### src/rtl/bit_scan_encoder.sv
// Multi-hot to binary index serializer: accepts a request vector and streams
// the index of every set bit, lowest first, one beat per handshake.
module bit_scan_encoder #(
    parameter int WIDTH = 8,
    parameter int IDX_W = 3
) (
    input  logic             clk,
    input  logic             rst,
    input  logic             in_valid,
    output logic             in_ready,
    input  logic [WIDTH-1:0] in_vec,
    output logic             out_valid,
    input  logic             out_ready,
    output logic [IDX_W-1:0] out_idx,
    output logic             out_last,
    output logic             out_none,
    output logic [IDX_W:0]   out_count
);

    typedef enum logic {
        IDLE = 1'b0,
        EMIT = 1'b1
    } state_t;

    state_t           state_reg, state_next;
    logic [WIDTH-1:0] pend_reg, pend_next;
    logic             out_valid_reg, out_valid_next;
    logic [IDX_W-1:0] out_idx_reg, out_idx_next;
    logic             out_last_reg, out_last_next;
    logic             out_none_reg, out_none_next;
    logic [IDX_W:0]   out_count_reg, out_count_next;
    logic             load_beat;
    logic             accept;
    logic [WIDTH-1:0] lowest_onehot;
    logic [IDX_W-1:0] low_idx;

    function automatic logic [IDX_W:0] popcount(input logic [WIDTH-1:0] v);
        logic [IDX_W:0] c;
        c = '0;
        for (int i = 0; i < WIDTH; i++) begin
            c = c + (IDX_W+1)'(v[i]);
        end
        return c;
    endfunction

    assign in_ready = (state_reg == IDLE) & ~rst;
    assign accept   = in_valid & in_ready;

    // Isolate the lowest set bit of the next pending vector, then OR-encode it.
    assign lowest_onehot = pend_next & (~pend_next + WIDTH'(1));

    genvar gi, gj;
    generate
        for (gi = 0; gi < IDX_W; gi++) begin : g_enc
            logic [WIDTH-1:0] sel;
            for (gj = 0; gj < WIDTH; gj++) begin : g_sel
                assign sel[gj] = (((gj >> gi) & 1) != 0);
            end
            assign low_idx[gi] = |(lowest_onehot & sel);
        end
    endgenerate

    always_comb begin
        state_next     = state_reg;
        pend_next      = pend_reg;
        out_valid_next = out_valid_reg;
        out_none_next  = out_none_reg;
        out_count_next = out_count_reg;
        load_beat      = 1'b0;
        case (state_reg)
            IDLE: begin
                if (accept) begin
                    state_next     = EMIT;
                    pend_next      = in_vec;
                    out_valid_next = 1'b1;
                    out_none_next  = (in_vec == '0);
                    out_count_next = popcount(in_vec);
                    load_beat      = 1'b1;
                end
            end
            EMIT: begin
                if (out_ready) begin
                    if (out_last_reg) begin
                        state_next     = IDLE;
                        pend_next      = '0;
                        out_valid_next = 1'b0;
                        out_none_next  = 1'b0;
                        out_count_next = '0;
                    end else begin
                        // Drop the bit just delivered; next beat follows with no bubble.
                        pend_next = pend_reg & (pend_reg - WIDTH'(1));
                        load_beat = 1'b1;
                    end
                end
            end
            default: begin
                state_next     = IDLE;
                pend_next      = '0;
                out_valid_next = 1'b0;
                out_none_next  = 1'b0;
                out_count_next = '0;
            end
        endcase
    end

    // A zero vector also reads as "last", giving its single out_none beat.
    always_comb begin
        out_idx_next  = out_idx_reg;
        out_last_next = out_last_reg;
        if (load_beat) begin
            out_idx_next  = low_idx;
            out_last_next = ((pend_next & (pend_next - WIDTH'(1))) == '0);
        end else if (state_next == IDLE) begin
            out_idx_next  = '0;
            out_last_next = 1'b0;
        end
    end

    always_ff @(posedge clk) begin
        if (rst) begin
            state_reg     <= IDLE;
            pend_reg      <= '0;
            out_valid_reg <= 1'b0;
            out_idx_reg   <= '0;
            out_last_reg  <= 1'b0;
            out_none_reg  <= 1'b0;
            out_count_reg <= '0;
        end else begin
            state_reg     <= state_next;
            pend_reg      <= pend_next;
            out_valid_reg <= out_valid_next;
            out_idx_reg   <= out_idx_next;
            out_last_reg  <= out_last_next;
            out_none_reg  <= out_none_next;
            out_count_reg <= out_count_next;
        end
    end

    assign out_valid = out_valid_reg;
    assign out_idx   = out_idx_reg;
    assign out_last  = out_last_reg;
    assign out_none  = out_none_reg;
    assign out_count = out_count_reg;

endmodule

### config.mk
export PLATFORM = asap7
export DESIGN_NAME = bit_scan_encoder
export DESIGN_NICKNAME = d
export VERILOG_FILES = /design/src/rtl/bit_scan_encoder.sv
export SDC_FILE = /design/constraint.sdc
export NUM_CORES = 1
export LEC_CHECK = 0
export CORE_MARGIN = 2.5
export CORE_UTILIZATION = 45
export CORNER = WC
export DETAILED_ROUTE_END_ITERATION = 12
export DONT_BUFFER_PORTS = 1
export HOLD_SLACK_MARGIN = 10.0
export MAX_ROUTING_LAYER = M5
export PLACE_DENSITY = 0.71
export SYNTH_ARGS = -nofsm -noshare
export SYNTH_HDL_FRONTEND = slang
export SYNTH_SLANG_ARGS = --single-unit
### constraint.sdc
# times in ps, capacitances in fF
create_clock -name clk -period 1580 [get_ports clk]
set_clock_uncertainty 5 [all_clocks]
set_input_delay 79 -clock clk [delete_from_list [all_inputs] [get_ports clk]]
set_output_delay 79 -clock clk [all_outputs]
set_load 2 [all_outputs]
==> reports/results.tsv, run 1 <==
metric	value	unit
die_area	129	µm²
yosysWarnings	1	
yosysUniqueCellTypes	36	
n_fill_cell	202	
grt_use_total	4.88	%
path_clk_slew	51	ps
ctsRootBufferMaster	BUFx2	
grt_pass1_wl	604	µm
mostFrequentLayoutCells	24 x INVx1, 19 x DFFHQNx1, 14 x AND2x2, 13 x NOR2x1	
grt_max_degree	15	
fmax	1610	MHz
htree_levels	1	
min_period	620	ps
final_common_cell	INVx1	
seq_power_share	44.2	%
startpoint_type	input port	
fin_setup_tns	0	ps
dp_hpwl	305	µm
cts_hold_buf	1	
clkPwrFrac	18.7	%
min_period_over_period	39.3	%
outcome	completed	
cp_max_fo	3	
place.gp.congestion	0.561	
dr.pass1.iters	2	
combPwrFrac	37.1	%
hold_viol_final	0	
drive_gt1_share	30.2	%
grt_pass1_vias	1254	
synth_nets	165	
swShare	33.9	%
cts.sinks	19	
critPathKind	in2reg	
synth.avg_cell_area	0.121	µm²
core_area	37.2	µm²
clk_latency	69	ps
cts_made_buffers	3	
initial_core_util	48.6	%
cts_max_path_buffers	2	
syn_inst	149	
regArea	5.54	µm²
dp_cells	187	
first_iter_violations	31	
final_core_util	51.7	%
end_kind	flip-flop	
routedWlPerCell	1.97	µm
cts_setup_buffers	0	
syn_to_final_growth	6.37	%
rsz0062_at_grt	no	
synth_area	18.1	µm²
place_area	18.8	µm²
final_cells	193	
vias	1275	
nNetsFinal	166	
io_buffers	0	
grt-ovfl-total	0	
required	1643	ps
largest_register_ffs	8	
ios	23	
ys_ff_latch	19	
post_cts_resized	0	
diodes	0	
rows	22	
p_sw	10.1	µW
p_per_area	1550	nW/µm²
remaining_drc_errors	0	
finalSetupViolations	0	
die_h	11.3	µm
slew_headroom	52.7	%
vdd_drop_max	0.453	mV
worstMarginPinSlew	151	ps
p_int	19.5	µW
cts_tree	done	
postLayoutCellArea	19.2	µm²
routed_wl	381	µm
ys_seq_area_share	30.6	%
slew_viol_final	0	
final_antenna_net_count	0	
hp-class	in2reg	
die_x	11.3	µm
multi_input_area	10.8	µm²
maxCapViolCount	0	
viasPerCell	6.61	
cp.arrival	683	ps
p_leak	205	nW
final cells by class:
cell class / instances / area share, %
sequential: 19 / 28.8
timing repair buffer: 2 / 0.758
inverter: 26 / 6.14
multi-input combinational: 98 / 56.1
clock buffer: 4 / 1.52
tap: 44 / 6.67
power by group through the flow:
stage | Combinational [mW] | Sequential, mW | Clock, mW
floorplan | 0.0106 | 0.0134 | 0
global placement | 0.0107 | 0.0137 | 0
detailed placement | 0.0108 | 0.0137 | 0
CTS | 0.0111 | 0.0132 | 0.00562
global route | 0.0116 | 0.0133 | 0.00607
finish | 0.0111 | 0.0132 | 0.00556
worst max-delay path, cell delays in order:
cell     delay (ps)
INVx1            15
FAx1            107
INVx1            28
FAx1             79
INVx1            27
FAx1             51
FAx1            139
OR3x1            79
NAND3x1          29
OA21x2           37
NOR2x1           14
layer usage:
metal	up-vias	wire length, µm	track usage, %
M7	-	0	-
M6	0	0	-
M5	0	36	2.19
M4	23	47	1.56
M3	83	184	7.46
M2	663	113	7.09
M1	506	-	-
path summary, 6_finish.rpt:
path                  end  slack [ps]  cells after the start       start
max          out_count[2]         960                     11   in_vec[1]
max reg2reg      out_last        1046                      7   state_reg
min reg2reg    out_idx[1]          94                      2  out_idx[1]
min            out_idx[0]          19                      2         rst
per-stage QoR:
step | hold WS [ps] | total power, mW | worst slack (ps)
floorplan | 91.5 | 0.0241 | 925
global placement | 71.4 | 0.0244 | 908
detailed placement | 72.8 | 0.0245 | 880
CTS | 11.4 | 0.0299 | 958
global route | 15.4 | 0.0309 | 940
finish | 19.1 | 0.0298 | 960
kinds of logic (layout without fill, tap and decap cells):
kind of cell / count (synthesis) / count (layout) / share of synthesized area, %
flops: 19 / 19 / 30.6
xor+xnor: 2 / 2 / 1.77
simple gates: 59 / 59 / 30.6
buf+inv: 32 / 32 / 9.68
compound gates: 31 / 31 / 21.3
fa+ha+maj: 6 / 6 / 5.97
synth_stat cells:
cell type,count,area [µm²]
DFFHQNx1,19,5.54
OR2x2,2,0.175
AND4x1,1,0.102
INVx1,24,1.05
BUFx6f,1,0.146
OA33x2,1,0.146
AO21x1,1,0.0875
AND2x4,1,0.146
XNOR2x2,2,0.321
INVx3,1,0.0729
BUFx3,1,0.0875
OR3x1,7,0.612
OAI22x1,4,0.583
AO221x1,3,0.437
INVx2,1,0.0583
AND3x1,3,0.262
NOR2x1,13,1.14
OR4x1,6,0.612
OR5x1,1,0.117
AO32x1,5,0.583
MAJx2,2,0.262
AND5x1,1,0.117
NAND2x1,7,0.612
FAx1,4,0.816
OA222x2,1,0.175
BUFx4f,1,0.117
BUFx2,3,0.219
AND4x2,1,0.117
NAND3x1,1,0.160
AND2x2,14,1.22
NAND2x2,1,0.146
OA211x2,6,0.700
OA21x2,5,0.510
OA22x2,1,0.146
OAI21x1,3,0.350
AO22x1,1,0.131
Note: power is estimated with default switching activity, not from simulation.
==> run 2, diff against run 1 <==
Settings changed: PLACE_DENSITY 0.71 to 0.73.
Clock period 1580 ps to 520 ps, I/O delays scaled along.
==> run 2 against run 1 <==
Critical path depth shrank 3. Largest power group unchanged. Global-route usage grew 0.18 points. Power grew to 3.4 times the previous value. First-iteration DRC count grew 32%. Worst hold slack lost 6.2 ps. Largest cell class unchanged. Non-clock buffer count grew 20. Via count grew 11%. Sequential share of layout area shrank 2.5 points.
==> reports/results.tsv, run 2 (synthesized netlist as in run 1, its figures left out) <==
metric	value	unit
swShare	32.2	%
grt_pass1_wl	644	µm
mostFrequentLayoutCells	24 x BUFx2, 21 x INVx1, 19 x DFFHQNx1, 14 x AND2x2, 13 x NOR2x1	
place.gp.congestion	0.544	
rr_endpoint	out_idx[1]	
cts.sinks	19	
die_h	11.3	µm
required	568	ps
grt_use_total	5.06	%
m3WireLength	198	µm
cts_tree	done	
drt-m2-wl	128	µm
ios	23	
reg2reg_depth	8	
routed_wl	401	µm
fmax	1970	MHz
viasPerCell	6.66	
outcome	completed	
p_leak	235	nW
rr_startpoint	state_reg	
vias	1419	
min_period	507	ps
postLayoutCellArea	21.1	µm²
finalSetupViolations	0	
clk_latency	69	ps
rows	22	
p_per_area	4760	nW/µm²
n_fill_cell	195	
cts_made_buffers	3	
cp_max_fo	6	
grt_max_degree	18	
startpoint_type	flip-flop	
worst-r2r-setup-slack	13	ps
core_area	37.2	µm²
dr.pass1.iters	3	
final_antenna_net_count	0	
min_to	pend_reg[6]	
min_path_cells	3	
initial_core_util	48.6	%
clkPwrFrac	21.8	%
diodes	0	
path_clk_slew	54	ps
end_kind	flip-flop	
final_common_cell	BUFx2	
remaining_drc_errors	0	
p_sw	32.3	µW
worstMarginPinSlew	137	ps
maxCapViolCount	0	
vdd_drop_max	1.61	mV
grt_pass1_vias	1326	
place_area	19.5	µm²
die_x	11.3	µm
wl_m4	47	µm
min_from	out_ready	
seq_power_share	39.4	%
rsz0062_at_grt	no	
largest_register_ffs	8	
p_int	67.6	µW
final_core_util	56.6	%
hold_viol_final	0	
syn_to_final_growth	16.5	%
first_iter_violations	41	
critPathKind	reg2reg	
dp_hpwl	314	µm
htree_levels	1	
cp.arrival	555	ps
slew_headroom	57.2	%
grt-ovfl-total	0	
slew_viol_final	0	
ctsRootBufferMaster	BUFx2	
hp-class	in2reg	
cts_max_path_buffers	2	
drive_gt1_share	40.2	%
nNetsFinal	186	
min_period_over_period	97.5	%
io_buffers	0	
routedWlPerCell	1.88	µm
die_area	129	µm²
combPwrFrac	38.7	%
[run 2: changes by cell type in the layout (fill, tap and decap cells not counted)]
cell | previous run | this run
INVx11 | 0 | 1
INVx1 | 24 | 21
BUFx10 | 0 | 1
BUFx2 | 6 | 24
BUFx3 | 0 | 1
INVx3 | 1 | 2
INVx4 | 0 | 1
[run 2: repair_timing]
action / CTS / global route
hold buffers: 11 / 0
endpoints found under the setup margin: 0 / 4
setup buffers: 0 / 4
endpoints found under the hold margin: 19 / 0
gates resized for setup: 0 / 0
[run 2: cell type report]
cell class | instances | area (µm²) | area share [%]
clock buffer | 4 | 0.423 | 2.01
multi-input combinational | 98 | 10.8 | 51.2
tap | 44 | 1.28 | 6.09
timing repair buffer | 22 | 1.62 | 7.69
sequential | 19 | 5.54 | 26.3
inverter | 26 | 1.40 | 6.65
[run 2: how the worst max path moves through the flow]
stage / startpoint / endpoint / slack (ps)
floorplan: in_vec[0] / out_count[3] / -63
CTS: in_vec[0] / out_count[2] / 2
global route: state_reg / out_idx[1] / 2
finish: state_reg / out_idx[1] / 13
global placement: in_vec[0] / out_count[3] / -54
detailed placement: in_vec[0] / out_count[3] / -75
[run 2: per-layer routing]
metal	vias to the layer above	track usage, %	share of wire (%)
M1	547	-	-
M6	0	-	0
M4	22	1.56	12
M7	-	-	0
M2	746	7.73	32
M3	104	7.90	49
M5	0	1.66	6.7
[run 2: power groups by stage]
stage | Combinational (mW) | Clock, mW | Sequential, mW
3_5_place_dp | 0.0359 | 0 | 0.0411
5_1_grt | 0.0405 | 0.0236 | 0.0397
4_1_cts | 0.0380 | 0.0223 | 0.0396
6_report | 0.0388 | 0.0219 | 0.0395
3_3_place_gp | 0.0355 | 0 | 0.0410
2_1_floorplan | 0.0322 | 0 | 0.0407
[run 2: critical path: stages, from the launching register on]
cell      delay (ps)
DFFHQNx1         111
AND2x2            59
AO22x1            64
OA222x2           72
AND2x2            41
OA21x2            37
OA33x2            56
BUFx2             32
NOR2x1            14
[run 2: stage by stage]
step	std cells	hold slack, ps	setup slack, ps	setup TNS (ps)	total power [mW]
CTS	209	12.6	2.17	0	0.0998
finish	213	12.9	13.2	0	0.100
global route	213	10.1	2.22	0	0.104
detailed placement	194	18.9	-75.1	-253	0.0770
global placement	194	18.5	-53.7	-170	0.0764
floorplan	149	39.9	-62.9	-183	0.0729
==> run 3, diff against run 2 <==
Settings changed: CELL_PAD_IN_SITES_DETAIL_PLACEMENT set to 1, CELL_PAD_IN_SITES_GLOBAL_PLACEMENT set to 1, CORE_UTILIZATION 45 to 43, PLACE_DENSITY 0.73 to 0.85.
==> run 3 against run 2 <==
Clock-buffer cell count is the same. Worst setup slack gained 2.1 ps. Register-to-register slack gained 8 ps. Largest cell class unchanged. Non-clock buffer count shrank 1. Critical path type is now in2reg. First-iteration DRC count shrank 15%. Via count grew 0.28%. Worst hold slack gained 2.5 ps. Critical path depth grew 3.
==> reports/results.tsv, run 3 (synthesized netlist as in run 1, its figures left out) <==
metric	value	unit
cts_max_path_buffers	2	
n_fill_cell	293	
cp_max_fo	3	
grt_max_degree	18	
fmax	1980	MHz
ctsRootBufferMaster	BUFx2	
grt_pass1_vias	1459	
syn_to_final_growth	16.7	%
die_x	11.5	µm
outcome	completed	
place.gp.congestion	0.539	
final_core_util	52.9	%
cp_cell_sequence	INVx8 > FAx1 > INVx1 > FAx1 > INVx1 > FAx1 > FAx1 > BUFx3 > XNOR2x2 > OAI22x1 > AND2x2	
min_from	in_vec[1]	
grt_use_total	5.34	%
worstMarginPinSlew	136	ps
min_to	pend_reg[1]	
regArea	5.54	µm²
holdWs	15.4	ps
largest_register_ffs	8	
cpMaxStageDelayCell	FAx1	
hold_viol_final	0	
diodes	0	
final_common_cell	BUFx2	
min_period	505	ps
dp_hpwl	336	µm
rows	23	
clk_latency	70	ps
vdd_drop_max	1.39	mV
maxCapViolCount	0	
rsz0062_at_grt	yes	
mostFrequentLayoutCells	23 x BUFx2, 21 x INVx1, 19 x DFFHQNx1, 14 x AND2x2, 13 x NOR2x1	
multi_input_area	10.8	µm²
path_delay_family	adder cells	
hp-class	in2reg	
final_cells	214	
viasPerCell	6.65	
worst_path_most_repeated_cell	FAx1	
core_area	39.9	µm²
rr_endpoint	out_last	
finalSetupViolations	0	
cts_tree	done	
dr.pass1.iters	2	
routed_wl	450	µm
required	565	ps
initial_core_util	45.3	%
cp.arrival	550	ps
vias	1423	
cts.sinks	19	
slew_viol_final	0	
min_period_over_period	97.1	%
grt_pass1_wl	715	µm
rr_startpoint	state_reg	
reg2reg_depth	7	
critPathKind	in2reg	
routedWlPerCell	2.10	µm
final_antenna_net_count	0	
top_layer	M5	
path_clk_slew	54	ps
cts_made_buffers	3	
p_per_area	4760	nW/µm²
dp_cells	197	
ios	23	
startpoint_type	input port	
p_leak	235	nW
drt-m2-wl	146	µm
worst-r2r-setup-slack	21	ps
cp_num_buf_inv	4	
nNetsFinal	185	
io_buffers	0	
wl_m4	45	µm
m3WireLength	221	µm
die_h	11.5	µm
max_stage_delay	94	ps
min_path_cells	4	
end_kind	flip-flop	
die_area	132	µm²
htree_levels	1	
drive_gt1_share	39.9	%
first_iter_violations	35	
slew_headroom	57.5	%
grt-ovfl-total	0	
remaining_drc_errors	0	
==> run 3: cell types whose count changed in the layout (fill, tap and decap cells not counted), sizes merged <==
| cell | before | now |
|---|---|---|
| BUF | 26 | 25 |
==> run 3: repair_timing <==
action	in CTS	in global routing
hold buffers	12	0
gates resized for setup	0	3
endpoints found under the hold margin	19	0
setup buffers	0	1
setup endpoints to repair	0	3
==> run 3: how the worst max path moves through the flow <==
| stage | cells after the start | start | endpoint |
|---|---|---|---|
| 2_1_floorplan | 10 | in_vec[0] | out_count[3] |
| 3_3_place_gp | 11 | in_vec[0] | out_count[3] |
| 3_5_place_dp | 11 | in_vec[0] | out_count[3] |
| 4_1_cts | 11 | in_vec[0] | out_count[3] |
| 5_1_grt | 12 | in_vec[1] | out_count[2] |
| 6_report | 11 | in_vec[1] | out_count[1] |
==> run 3: layout make-up <==
cell class              instances  share of cell area [%]
well taps                      46                    6.36
repair buffers                 21                    7.33
flip-flops and latches         19                    26.3
clock buffers                   4                    2.00
multi-input cells              98                    51.1
inverters                      26                    6.91
==> run 3: layer usage <==
| layer | GRT usage (%) | up-vias |
|---|---|---|
| M7 | - | - |
| M6 | - | 0 |
| M5 | 2.11 | 0 |
| M4 | 2.00 | 19 |
| M3 | 8.76 | 91 |
| M2 | 7.05 | 769 |
| M1 | - | 544 |
==> run 3: stage by stage <==
stage / worst slack, ps / TNS, ps / instance area (µm²) / power (mW)
3_3_place_gp: -53.7 / -168 / 19.7 / 0.0766
2_1_floorplan: -62.9 / -183 / 18.3 / 0.0729
5_1_grt: -6.42 / -17.4 / 21.1 / 0.104
3_5_place_dp: -72.3 / -235 / 19.7 / 0.0772
4_1_cts: 5.32 / 0 / 21.0 / 0.100
6_report: 15.2 / 0 / 21.1 / 0.100
==> run 3: power by group <==
part | switching [mW] | total, mW | internal (mW)
sequential | 0.00205 | 0.0397 | 0.0376
clock | 0.0112 | 0.0222 | 0.0110
combinational | 0.0198 | 0.0386 | 0.0186
total | 0.0331 | 0.100 | 0.0672
==> run 3: tightest hold or removal path, stage by stage <==
cell and delay, ps:
INVx8 5, BUFx2 21, OA211x2 47, NOR2x1 18
